`src/rtl/demux_chip_1to2.sv`:
```
// 1-to-2 frame demultiplexer: routes a valid/ready stream to channel A or B per frame,
// each channel behind its own 2-entry registered buffer. Optional macro: DEMUX_FRAME_COUNT_EN.

module demux_chip_1to2_buf #(
  parameter int unsigned WIDTH = 8
) (
  input  logic             clk,
  input  logic             rst_n,
  input  logic             push,
  input  logic [WIDTH-1:0] push_data,
  input  logic             push_last,
  output logic             full,
  output logic [WIDTH-1:0] out_data,
  output logic             out_last,
  output logic             out_valid,
  input  logic             out_ready
);

  typedef enum logic [1:0] {EMPTY, ONE, FULL} fill_t;

  fill_t            cnt, cnt_next;
  logic [WIDTH-1:0] head_data, tail_data;
  logic             head_last, tail_last;
  logic             pop;

  assign out_valid = (cnt != EMPTY);
  assign full      = (cnt == FULL);
  assign out_data  = head_data;
  assign out_last  = head_last;
  assign pop       = out_valid && out_ready;

  always_comb begin
    cnt_next = cnt;
    unique case (cnt)
      EMPTY:   if (push) cnt_next = ONE;
      ONE: begin
        if (push && !pop)      cnt_next = FULL;
        else if (!push && pop) cnt_next = EMPTY;
      end
      FULL:    if (pop) cnt_next = ONE;
      default: cnt_next = EMPTY;
    endcase
  end

  always_ff @(posedge clk or negedge rst_n) begin
    if (!rst_n) begin
      cnt       <= EMPTY;
      head_data <= '0;
      head_last <= 1'b0;
      tail_data <= '0;
      tail_last <= 1'b0;
    end else begin
      cnt <= cnt_next;
      unique case (cnt)
        EMPTY: begin
          if (push) begin
            head_data <= push_data;
            head_last <= push_last;
          end
        end
        ONE: begin
          // Simultaneous push/pop replaces the head directly so order is kept.
          if (push && pop) begin
            head_data <= push_data;
            head_last <= push_last;
          end else if (push) begin
            tail_data <= push_data;
            tail_last <= push_last;
          end
        end
        FULL: begin
          if (pop) begin
            head_data <= tail_data;
            head_last <= tail_last;
          end
        end
        default: ;
      endcase
    end
  end

endmodule

module demux_chip_1to2 #(
  parameter int unsigned WIDTH = 8
) (
  input  logic             clk,
  input  logic             rst_n,
  input  logic [WIDTH-1:0] in_data,
  input  logic             in_sel,
  input  logic             in_last,
  input  logic             in_valid,
  output logic             in_ready,
  output logic [WIDTH-1:0] out_a_data,
  output logic             out_a_last,
  output logic             out_a_valid,
  input  logic             out_a_ready,
  output logic [WIDTH-1:0] out_b_data,
  output logic             out_b_last,
  output logic             out_b_valid,
  input  logic             out_b_ready
`ifdef DEMUX_FRAME_COUNT_EN
  ,
  output logic [7:0]       frames_a,
  output logic [7:0]       frames_b
`endif
);

  typedef enum logic [1:0] {IDLE, LOCK_A, LOCK_B} state_t;

  state_t state, state_next;
  logic   dest;
  logic   full_a, full_b;
  logic   xfer;
  logic   push_a, push_b;

  always_comb begin
    unique case (state)
      LOCK_A:  dest = 1'b0;
      LOCK_B:  dest = 1'b1;
      default: dest = in_sel;
    endcase
  end

  // Gated by rst_n so nothing is offered as accepted while reset is held.
  assign in_ready = rst_n && !(dest ? full_b : full_a);
  assign xfer     = in_valid && in_ready;
  assign push_a   = xfer && !dest;
  assign push_b   = xfer && dest;

  always_comb begin
    state_next = state;
    unique case (state)
      IDLE:    if (xfer && !in_last) state_next = dest ? LOCK_B : LOCK_A;
      LOCK_A,
      LOCK_B:  if (xfer && in_last) state_next = IDLE;
      default: state_next = IDLE;
    endcase
  end

  always_ff @(posedge clk or negedge rst_n) begin
    if (!rst_n) state <= IDLE;
    else        state <= state_next;
  end

  demux_chip_1to2_buf #(.WIDTH(WIDTH)) u_buf_a (
    .clk       (clk),
    .rst_n     (rst_n),
    .push      (push_a),
    .push_data (in_data),
    .push_last (in_last),
    .full      (full_a),
    .out_data  (out_a_data),
    .out_last  (out_a_last),
    .out_valid (out_a_valid),
    .out_ready (out_a_ready)
  );

  demux_chip_1to2_buf #(.WIDTH(WIDTH)) u_buf_b (
    .clk       (clk),
    .rst_n     (rst_n),
    .push      (push_b),
    .push_data (in_data),
    .push_last (in_last),
    .full      (full_b),
    .out_data  (out_b_data),
    .out_last  (out_b_last),
    .out_valid (out_b_valid),
    .out_ready (out_b_ready)
  );

`ifdef DEMUX_FRAME_COUNT_EN
  always_ff @(posedge clk or negedge rst_n) begin
    if (!rst_n) begin
      frames_a <= '0;
      frames_b <= '0;
    end else begin
      if (push_a && in_last) frames_a <= frames_a + 8'd1;
      if (push_b && in_last) frames_b <= frames_b + 8'd1;
    end
  end
`endif

endmodule

```
`config.mk`:
```
export PLATFORM = asap7
export DESIGN_NAME = demux_chip_1to2
export DESIGN_NICKNAME = d
export VERILOG_FILES = /design/src/rtl/demux_chip_1to2.sv
export SDC_FILE = /design/constraint.sdc
export NUM_CORES = 1
export LEC_CHECK = 0
export BUFFER_PORTS_ARGS = -buffer_cell BUFx2_ASAP7_75t_R
export CAP_MARGIN = 20
export CORE_UTILIZATION = 45
export CORNER = BC
export DETAILED_ROUTE_END_ITERATION = 10
export PLACE_DENSITY = 0.73
export REMOVE_ABC_BUFFERS = 1
export SYNTH_ARGS = -nofsm -noshare
export SYNTH_HDL_FRONTEND = slang
export SYNTH_SLANG_ARGS = --single-unit
```
`constraint.sdc`:
```
# times in ps, capacitances in fF
create_clock -name clk -period 370 [get_ports clk]
set_clock_uncertainty 20 [all_clocks]
set_input_delay 37 -clock clk [delete_from_list [all_inputs] [get_ports clk]]
set_output_delay 37 -clock clk [all_outputs]
set_load 10 [all_outputs]
```
# After elaboration in Yosys (flattened, before gate mapping)

Cells that the tools add are included.

Bits in registers: 42
Input port bits: 15
Output and inout bits: 21
Word-level logic and storage cells: 97

Equality and inequality tests: 16
Multiplexer cells: 32
Bitwise operators: 2
Reductions and logical operators: 36

Operator list:

| operator                                                        | number |
|---|---|
| 8-bit two-way mux                                               | 6 |
| 8-bit case mux with 3 select lines                              | 2 |
| 2-bit two-way mux                                               | 11 |
| 1-bit logical AND                                               | 14 |
| 2-bit by 1-bit != test with 1-bit output, second input constant | 6 |
| 2-bit case mux with 3 select lines                              | 2 |
| 3-bit AND reduction                                             | 4 |
| 4-bit AND reduction                                             | 2 |
| 1-bit logical NOT                                               | 7 |
| 1-bit two-way mux                                               | 7 |
| 2-bit by 1-bit == test with 1-bit output, second input constant | 3 |
| 2-bit == test, second input constant                            | 3 |
| 2-bit logical NOT                                               | 3 |
| 3-bit by 1-bit != test with 1-bit output, second input constant | 2 |
| 1-bit case mux with 3 select lines                              | 2 |
| 3-bit nonzero test                                              | 2 |
| 2-bit != test, second input constant                            | 2 |
| 2-bit case mux with 2 select lines                              | 1 |
| 2-bit nonzero test                                              | 2 |
| 1-bit inverter                                                  | 2 |
| 1-bit case mux with 2 select lines                              | 1 |
| 2-bit AND reduction                                             | 1 |
| 2-bit OR reduction                                              | 1 |

# Logic depth before layout (Yosys ltp)

Gate-level depths: netlist of the first run.

Depth after elaboration: 12
Mapped depth: 7
Depth with buffers taken out: 5

# Cells and area by module

Synthesis of the first run repeated with hierarchy kept, for this count alone.

Cells, all modules: 258
Area, all modules: 34.788 µm²

By module, submodules not included:

| module              | instances | cells each | area each (µm²) | seq. area each (µm²) |
|---|---|---|---|---|
| demux_chip_1to2_buf | 2         | 117        | 15.951          | 7.582 |
| demux_chip_1to2     | 1         | 24         | 2.887           | 0.758 |

# Worst setup path before layout of the first run

Ideal clock, no wire load.

Path kind: flip-flop to output port
Start point: register u_buf_a.cnt[1]
End point: output in_ready
Arrival: 163.5 ps
Data required time: 313.0 ps
Path slack: 149.5 ps
Cell stages (with the launch flop): 5
Cell sequence: DFFASRHQNx1 -> INVx1 -> NAND2x1 -> OR2x2 -> OA211x2

Cells in the longest elaborated chain, start to end: 4

Ends and longest elaborated chain:

| item                     | line | source |
|---|---|---|
| start: declaration       | 21   | `fill_t cnt, cnt_next;` |
| start signal: assignment | 53   | `cnt <= cnt_next;` |
| 2-bit == test            | 27   | `assign full = (cnt == FULL);` |
| 1-bit two-way mux        | 126  | `assign in_ready = rst_n && !(dest ? full_b : full_a);` |
| 1-bit logical NOT        | 126  |  |
| 1-bit logical AND        | 126  |  |
| end: declaration         | 93   | `output logic in_ready,` |

Every way passes these cells.

# Worst setup path after layout of the first run

Same ends and word-level chain as after synthesis.

==> impl_metrics.tcl, run 1 <==
set metrics [dict create \
    status "complete, no violations" \
    overflow 0 \
    setup_viol 0 \
    cts.sinks 42 \
    yosys_warnings 1 \
    worstMarginPinSlew_ps 125 \
    io_buffers 35 \
    dp_hpwl_microns 436 \
    first_pass_iters 3 \
    setup_tns_ps 0 \
    die_y_microns 10.7 \
    power.leakage_nw 19.3 \
    drive_above_1_share_pct 32.6 \
    core.rowCount 31 \
    area_delta_synth_final_pct 19.8 \
    fp.coreArea_sq_um 71.9 \
    rsz0062_at_grt "false" \
    numCtsBuffers 5 \
    synth_cell_types 29 \
    path_max_fanout 18 \
    hold_buffers 13 \
    gp_congestion 0.514 \
    ir_drop_v 0.00349 \
    yosys_register_bits 42 \
    crit_buf_inv 2 \
    worst_setup_path_end_kind "output port" \
    mostFrequentLayoutCell "BUFx2" \
    antenna_cells 0 \
    grt_pass1_vias 2230 \
    routed-wl-m3_microns 298 \
    critPathLaunchType "register" \
    root_buffer "BUFx2" \
    fin_nets 339 \
    max_slew_margin_pct 60.9 \
    routed_wl_microns 600 \
    fin_crit_ps 311 \
    cpLargestDelayFamily "simple AND/OR/NAND/NOR gates" \
    crit_path_top_delay_cell "DFFASRHQNx1" \
    drtIter0Drc 60 \
    postSynthCellCount 237 \
    yosysSeqAreaShare_pct 47.3 \
    ioPinCount 36 \
    postCtsSetupBuffers 0 \
    drv_slew 0 \
    htreeDepth 2 \
    wl_per_cell_microns 1.55 \
    cts_resized 0 \
    path_class "reg2out" \
    maxCapViolCount 0 \
    viasPerCell 6.12 \
    crit_arrival_ps 254 \
    final-hold-violation-count 0 \
    required_ps 313 \
    power_density_mw_per_mm2 22800 \
    vias 2367 \
    grt_usage_pct 6.81 \
    cts_tree "built" \
    cts_buffer_depth 2 \
    die_w_microns 10.7 \
    crit_chain "INVx1 -> NAND2x1 -> OR2x2 -> OA211x2 -> BUFx2" \
    wl_m4_microns 52 \
    drc 0 \
    grt_max_degree 39 \
    clk_latency_ps 40 \
    clkTransAtPathRegs_ps 29 \
    grt_pass1_wl_microns 995 \
    postSynthAreaPerCell_sq_um 0.142 \
    ant_nets 0 \
    slowest_delay_ps 58 \
    final_cell_mix "BUFx2 (56), DFFASRHQNx1 (42), TIEHIx1 (42)" \
    start_util_pct 46.9 \
    power_uw 922 \
    netlist_area_sq_um 33.7 \
    post-route-period-util_pct 84.0 \
    fmax_mhz 3220 \
    wl_m2_microns 234 \
    die_area_sq_um 113 \
    hold_class "in2reg" \
]
kinds of logic after synthesis:
| logic type | after synthesis | share of synthesized area (%) |
|---|---|---|
| flip-flops | 42 | 47.3 |
| other | 1 | 0.130 |
| AND/OR/NAND/NOR | 86 | 23.6 |
| AO/OA/AOI/OAI | 60 | 20.0 |
| adder cells (fa/ha/maj) | 2 | 0.779 |
| buffers and inverters | 46 | 8.18 |
Yosys cell counts:
cell         count  share of area, %
AND2x2           4               1.0
AND3x1          18               4.7
AND4x1           8               2.4
AO21x1          13               3.4
AO221x1          2              0.87
AO31x2           1              0.69
AOI21x1         10               3.5
BUFx12f          1              0.78
BUFx2            4              0.87
BUFx3            4               1.0
BUFx4f           1              0.35
BUFx6f           1              0.43
DFFASRHQNx1     42                47
INVx1           33               4.3
INVx3            2              0.43
MAJx2            2              0.78
NAND2x1         30               7.8
NAND2x2          3               1.3
NOR2x1           1              0.26
NOR2x2           1              0.43
NOR3x1           1              0.48
OA211x2          3               1.0
OA21x2          20               6.1
OA221x2          2               1.4
OAI21x1          9               3.1
OR2x2           10               2.6
OR3x1            9               2.3
OR4x1            1              0.30
TIEHIx1          1              0.13
worst paths after layout:
kind	cells after the start	slack, ps	start	to
max in group asynchronous	4	278	rst_n	u_buf_b.tail_data[2]
min in group asynchronous	4	11	rst_n	u_buf_b.tail_last
worst max register to register	4	126	u_buf_b.cnt[0]	u_buf_b.tail_data[7]
worst min-delay path	3	4	out_b_ready	u_buf_b.cnt[0]
worst max-delay path	5	59	u_buf_a.cnt[1]	in_ready
worst min register to register	1	20	u_buf_b.out_data[1]	u_buf_b.out_data[1]
metrics by stage:
stage	util, %	cells	hold slack, ps	area, sq um	setup slack, ps
3_5_place_dp	53.9	365	19.5	38.8	106
2_1_floorplan	-	267	0.0965	34.3	129
4_1_cts	56.1	386	0.528	40.3	57.9
6_report	56.2	387	4.05	40.4	59.2
3_3_place_gp	53.9	365	19.2	38.8	110
5_1_grt	56.2	387	2.55	40.4	47.4
report_power, final:
part / total (mW) / switching, mW / internal, mW
clock network: 0.0825 / 0.0558 / 0.0267
registers: 0.345 / 0.0668 / 0.278
logic: 0.494 / 0.314 / 0.180
worst reg2reg max path, delay by kind of cell, from the launching register on:
family,cells,stage delay [ps]
and+or+nand+nor,3,126
DFF,1,67
AOI/OAI and AO/OA,1,18
registers in the layout, summed over array words and instances, names as in the netlist:
register           flops
state                  2
u_buf_b.tail_last      1
u_buf_b.out_last       1
u_buf_a.tail_last      1
u_buf_a.out_last       1
u_buf_a.out_data       8
u_buf_a.tail_data      8
u_buf_b.cnt            2
u_buf_b.out_data       8
u_buf_a.cnt            2
u_buf_b.tail_data      8
per-layer routing:
metal / global-route usage [%] / up-vias / share of wire [%]
M7: 0 / - / 0
M1: - / 915 / -
M2: 15.8 / 1317 / 39
M5: 1.95 / 0 / 2.7
M6: 0 / 0 / 0
M3: 13.2 / 113 / 50
M4: 2.49 / 22 / 8.7
cell type report:
cell class                      instances  area, sq um
Tap cell                               62         1.81
Clock inverter                          1       0.0729
Tie cell                               42         1.84
Sequential cell                        42         15.9
Multi-Input combinational cell        148         15.0
Fill cell                             409         31.5
Clock buffer                            7        0.510
Timing Repair Buffer                   50         3.66
Inverter                               35         1.59
(Power assumes the default switching activity.)
==> inputs of run 2 (changes only) <==
--- a/config.mk
+++ b/config.mk
@@ -5,12 +5,13 @@
 export SDC_FILE = /design/constraint.sdc
 export NUM_CORES = 1
 export LEC_CHECK = 0
+export ABC_AREA = 1
 export BUFFER_PORTS_ARGS = -buffer_cell BUFx2_ASAP7_75t_R
 export CAP_MARGIN = 20
 export CORE_UTILIZATION = 45
 export CORNER = BC
 export DETAILED_ROUTE_END_ITERATION = 10
-export PLACE_DENSITY = 0.73
+export PLACE_DENSITY = 0.74
 export REMOVE_ABC_BUFFERS = 1
 export SYNTH_ARGS = -nofsm -noshare
 export SYNTH_HDL_FRONTEND = slang
==> constraint.sdc (replaced) <==
# times in ps, capacitances in fF
create_clock -name clk -period 249 [get_ports clk]
set_clock_uncertainty 20 [all_clocks]
set_input_delay 24.9 -clock clk [delete_from_list [all_inputs] [get_ports clk]]
set_output_delay 24.9 -clock clk [all_outputs]
set_load 10 [all_outputs]
==> run 2 against run 1 <==
Compared with the run above: clock power is 47% higher; synthesized area is 18% higher; setup slack worse by 51 ps; sequential power is 36% higher; highest routed layer unchanged; largest cell class is now multi-input combinational cells; global-route usage is 0.17 points lower.
==> impl_metrics.tcl, run 2 <==
set metrics [dict create \
    yosys_register_bits 42 \
    worstMarginPinSlew_ps 86.5 \
    gp_congestion 0.559 \
    seqCellArea_sq_um 15.9 \
    drv_slew 0 \
    crit_path_top_delay_cell "DFFASRHQNx1" \
    p_switching_uw 839 \
    sequentialPowerShare_pct 29.3 \
    netlist_area_sq_um 39.9 \
    cts_tree "built" \
    power_density_mw_per_mm2 33200 \
    grt_usage_pct 6.65 \
    setup_viol 0 \
    final_cell_mix "BUFx2 (69), OAI21x1 (58), INVx1 (54)" \
    numCtsBuffers 5 \
    synth_xor_area_share_pct 1.21 \
    clk_latency_ps 39 \
    hold_class "in2reg" \
    crit_buf_inv 1 \
    postSynthAreaPerCell_sq_um 0.137 \
    crit_arrival_ps 196 \
    rr_startpoint "state[0]" \
    worst_setup_path_end_kind "output port" \
    core.rowCount 34 \
    crit_chain "NOR2x1 -> AOI21x1 -> OAI21x1 -> NOR2x1 -> BUFx2" \
    postSynthCellCount 291 \
    synthArstFlopShare_pct 100 \
    p_sw_share_pct 52.6 \
    final-hold-violation-count 0 \
    overflow 0 \
    post-route-period-util_pct 96.7 \
    ir_drop_v 0.00811 \
    first_pass_iters 2 \
    cts_buffer_depth 2 \
    synth_comb_area_leader "compound AO/OA/AOI/OAI gates" \
    io_buffers 35 \
    rr_worst_depth 7 \
    fp.coreArea_sq_um 85.8 \
    multi_input_area_sq_um 19.6 \
    status "complete, no violations" \
    ff2ff_setup_slack_ps 16 \
    wl_per_cell_microns 1.44 \
    routed_wl_microns 670 \
    grt_pass1_vias 2546 \
    fin_crit_ps 241 \
    synthTopCellsByCount "OAI21x1 (58), INVx1 (54), DFFASRHQNx1 (42), NOR2x1 (24), NAND2x1 (20)" \
    drtIter0Drc 54 \
    synth_cell_types 27 \
    fill_cells 489 \
    clockPowerShare_pct 7.6 \
    viasPerCell 5.80 \
    maxCapViolCount 0 \
    grt_pass1_wl_mm 1.14 \
    power.leakage_nw 22.1 \
    synth_compound_area_share_pct 23.9 \
    rsz0062_at_grt "false" \
    synth_top_area_share_pct 39.9 \
    yosys.area_share.simple_pct 23.7 \
    clkTransAtPathRegs_ps 27 \
    antenna_cells 0 \
    synth_top_flop_cell "DFFASRHQNx1" \
    dp_slack_ps 21.7 \
    whs_endpoint "state[1]" \
    die_w_microns 11.4 \
    yosys.area_share.adder_pct 0.329 \
    crit_top_cell "NOR2x1" \
    path_max_fanout 5 \
    combPwrFrac_pct 63.1 \
    start_util_pct 46.5 \
    vias 2704 \
    drc 0 \
    synth_most_common_cell "OAI21x1" \
    required_ps 204 \
    die_area_sq_um 130 \
    path_class "reg2out" \
    slowest_delay_ps 64 \
    grt_max_degree 27 \
    die_y_microns 11.4 \
    synthTopCellsByArea "DFFASRHQNx1 (40%), OAI21x1 (17%), NAND3x1 (7.6%)" \
    min-delay-start "in_valid" \
    drive_above_1_share_pct 27.4 \
    fmax_mhz 4150 \
    fin_nets 412 \
    ioPinCount 36 \
    reg2reg_to "u_buf_a.out_data[7]" \
    synth_top_area_cell "DFFASRHQNx1" \
    dp_hpwl_microns 526 \
    cpLargestDelayFamily "flip-flops" \
    critPathLaunchType "register" \
    power_mw 1.59 \
    p_int_uw 756 \
    max_slew_margin_pct 73.0 \
    area_delta_synth_final_pct 20.5 \
    yosys_warnings 1 \
    mostFrequentLayoutCell "BUFx2" \
    setup_ws_ps 8.20 \
    root_buffer "BUFx2" \
    cts.sinks 42 \
    yosysSeqAreaShare_pct 39.9 \
    ant_nets 0 \
    htreeDepth 2 \
    whs_path_depth 4 \
]
==> run 2: changes by cell type in the layout (fill, tap and decap cells not counted), moves of 8 or more <==
| cell | delta |
|---|---|
| NAND3x1 | +19 |
| NOR2x1 | +23 |
| OA21x2 | -19 |
| INVx1 | +21 |
| AND3x1 | -18 |
| OR3x1 | -9 |
| OR2x2 | -8 |
| BUFx2 | +13 |
| NAND2x1 | -10 |
| BUFx3 | +8 |
| OAI21x1 | +49 |
| AND4x1 | -8 |
==> run 2: cell families (layout without fill, tap and decap cells) <==
kind of cell / Yosys count / in the layout
AOI/OAI and AO/OA: 86 / 86
and+or+nand+nor: 83 / 83
buffers and inverters: 75 / 141
DFF: 42 / 42
xor gates and xnor gates: 3 / 3
adders and majority gates: 1 / 1
other: 1 / 42
==> run 2: power by group through the flow <==
stage | combinational [mW] | clock (mW) | sequential (mW)
6_report | 1.01 | 0.121 | 0.468
2_1_floorplan | 0.853 | 0 | 0.476
5_1_grt | 1.05 | 0.132 | 0.474
4_1_cts | 1.01 | 0.124 | 0.469
3_3_place_gp | 0.992 | 0 | 0.475
3_5_place_dp | 1.00 | 0 | 0.477
==> run 2: layer usage <==
metal  routed length (microns)  part of all wire [%]  GRT usage (%)
M7                           0                     0              0
M6                           0                     0              0
M5                          19                   2.8           1.96
M4                          61                   9.1           1.53
M3                         335                    50           13.4
M2                         254                    38           15.5
==> run 2: what timing repair did <==
item,4_1_cts,5_1_grt
setup buffers,0,0
gates resized for setup,0,0
hold buffers,26,1
endpoints found under the hold margin,64,2
==> run 2: through the flow <==
stage	util (%)	TNS (ps)	hold slack, ps	std cells	area (sq um)
after floorplan	-	-541	-12.0	319	40.2
after global placement	53.1	0	24.3	431	45.5
after detailed placement	53.1	0	24.7	431	45.5
after CTS	56.0	0	0.427	465	48.0
after global routing	56.1	0	5.63	466	48.1
final	56.1	0	5.83	466	48.1
==> run 2: area by class of cell <==
| class | instances | area share (%) |
|---|---|---|
| tap | 68 | 4.12 |
| clock buffer | 7 | 1.06 |
| timing repair buffer | 71 | 11.0 |
| inverter | 62 | 5.91 |
| clock inverter | 1 | 0.152 |
| multi-input combinational | 173 | 40.8 |
| tie | 42 | 3.82 |
| sequential | 42 | 33.1 |
==> run 2: how the worst max path moves through the flow <==
stage / start / cells after the start / slack, ps / endpoint
finish: state[0] / 5 / 8 / in_ready
global route: state[0] / 5 / 1 / in_ready
CTS: state[0] / 5 / 6 / in_ready
detailed placement: state[0] / 7 / 22 / u_buf_b.out_data[4]
global placement: state[0] / 7 / 24 / u_buf_b.out_data[5]
floorplan: u_buf_b.cnt[0] / 8 / -36 / u_buf_b.tail_data[0]
==> run 2: worst reg2reg max path, stage by stage (launching register included) <==
cell and delay (ps):
DFFASRHQNx1 65, NOR2x1 20, AOI21x1 14, AOI21x1 14, NAND3x1 17, OAI21x1 45
NAND3x1 15, NAND2x1 10
==> inputs of run 3 (changes only) <==
--- a/config.mk
+++ b/config.mk
@@ -6,7 +6,7 @@
 export NUM_CORES = 1
 export LEC_CHECK = 0
 export ABC_AREA = 1
-export BUFFER_PORTS_ARGS = -buffer_cell BUFx2_ASAP7_75t_R
+export BUFFER_PORTS_ARGS = -buffer_cell BUFx3_ASAP7_75t_R
 export CAP_MARGIN = 20
 export CORE_UTILIZATION = 45
 export CORNER = BC
==> run 3 against run 2 <==
Compared with the run above: first-iteration DRC count is 24% lower; final cell count stayed put; critical path depth did not move; worst hold slack lost 1.5 ps; power increased by 2.1%; wire length shrank 3.4%; count of clock-buffer cells in the layout shrank 2; utilization is 0.63 points higher; critical endpoint unchanged.
==> impl_metrics.tcl, run 3 (synthesis results as in run 2) <==
set metrics [dict create \
    sequentialPowerShare_pct 28.7 \
    routed-wl-m3_microns 311 \
    whs_endpoint "u_buf_b.tail_data[7]" \
    setup_tns_ps 0 \
    grt_usage_pct 6.47 \
    min-delay-start "in_data[7]" \
    crit_arrival_ps 193 \
    power.leakage_nw 22.9 \
    final_cell_mix "OAI21x1 (58), INVx1 (54), BUFx3 (44)" \
    cts_tree "built" \
    wl_m4_microns 51 \
    ff2ff_setup_slack_ps 15 \
    fin_util_pct 56.7 \
    fp.coreArea_sq_um 85.8 \
    ioPinCount 36 \
    fin_crit_ps 238 \
    rr_worst_depth 7 \
    grt_pass1_vias 2438 \
    whs_path_depth 5 \
    hold_class "in2reg" \
    maxCapViolCount 0 \
    die_y_microns 11.4 \
    hold_buffers 26 \
    ir_drop_v 0.00841 \
    dp_hpwl_microns 506 \
    post-route-period-util_pct 95.4 \
    worst_setup_path_end_kind "output port" \
    die_area_sq_um 130 \
    area_delta_synth_final_pct 21.9 \
    numCtsBuffers 5 \
    first_pass_iters 3 \
    power_mw 1.63 \
    start_util_pct 46.5 \
    fmax_mhz 4210 \
    p_switching_uw 849 \
    clk_latency_ps 41 \
    ant_nets 0 \
    path_class "reg2out" \
    cts.sinks 42 \
    p_int_uw 779 \
    fin_nets 412 \
    required_ps 204 \
    overflow 0 \
    mostFrequentLayoutCell "OAI21x1" \
    drtIter0Drc 41 \
    clockPowerShare_pct 7.7 \
    path_max_fanout 5 \
    clkTransAtPathRegs_ps 31 \
    grt_max_degree 43 \
    worstMarginPinSlew_ps 89.6 \
    die_w_microns 11.4 \
    reg2reg_to "u_buf_b.out_data[3]" \
    dpl_cell_area_sq_um 46.0 \
    p_sw_share_pct 52.1 \
    rr_startpoint "state[0]" \
    drv_slew 0 \
    max_slew_margin_pct 72.0 \
    combPwrFrac_pct 63.6 \
    whs_ps 4.36 \
    routed_wl_microns 647 \
    drive_above_1_share_pct 27.4 \
    io_buffers 35 \
    critPathLaunchType "register" \
    cts_buffer_depth 2 \
    setup_viol 0 \
    top_layer "M5" \
    rsz0062_at_grt "false" \
    postLayoutCellArea_sq_um 48.6 \
    wl_per_cell_microns 1.39 \
    wl_m2_microns 262 \
    viasPerCell 5.55 \
    core.rowCount 34 \
    root_buffer "BUFx2" \
    gp_congestion 0.552 \
    postCtsSetupBuffers 0 \
    htreeDepth 2 \
    power_density_mw_per_mm2 33500 \
    antenna_cells 0 \
    vias 2585 \
    cts_resized 0 \
    grt_pass1_wl_mm 1.12 \
    status "complete, no violations" \
    drc 0 \
    final-hold-violation-count 0 \
]
==> run 3: cell types whose count changed in the layout (fill, tap and decap cells not counted), sizes merged <==
cell  previous run  this run
INV             63        65
BUF             78        76
==> run 3: critical path: stages, from the launching register on <==
cell	delay, ps
DFFASRHQNx1	65
NOR2x1	22
AOI21x1	18
OAI21x1	13
NOR2x1	10
BUFx3	22
==> run 3: worst max-delay path by stage <==
stage / endpoint / from / depth (start not counted) / slack [ps]
6_report: in_ready / state[0] / 5 / 11
4_1_cts: in_ready / state[0] / 5 / 10
3_5_place_dp: u_buf_a.out_data[0] / state[0] / 7 / 22
3_3_place_gp: u_buf_b.out_data[5] / state[0] / 7 / 24
2_1_floorplan: u_buf_b.tail_data[0] / u_buf_b.cnt[0] / 8 / -36
5_1_grt: in_ready / state[0] / 5 / 3
==> run 3: layout make-up <==
type,count,area [sq um]
fill,500,37.1
multi-input combinational,173,19.6
sequential,42,15.9
timing repair buffer,71,5.82
inverter,62,2.84
tap,68,1.98
tie,42,1.84
clock buffer,5,0.365
clock inverter,3,0.248
==> run 3: layer usage <==
layer,up-vias,track usage (%)
M6,0,0
M3,111,12.3
M4,20,1.53
M2,1373,15.9
M7,-,0
M5,0,1.99
M1,1081,-
==> run 3: stage by stage <==
stage | worst slack [ps] | std cells
5_1_grt | 2.99 | 466
6_report | 11.4 | 466
2_1_floorplan | -36.1 | 319
4_1_cts | 9.53 | 465
3_3_place_gp | 24.0 | 431
3_5_place_dp | 21.5 | 431
==> run 3: power groups by stage <==
stage | sequential, mW | clock (mW) | combinational (mW)
2_1_floorplan | 0.476 | 0 | 0.853
3_3_place_gp | 0.475 | 0 | 1.02
3_5_place_dp | 0.477 | 0 | 1.03
4_1_cts | 0.469 | 0.130 | 1.04
5_1_grt | 0.474 | 0.135 | 1.08
6_report | 0.468 | 0.125 | 1.04
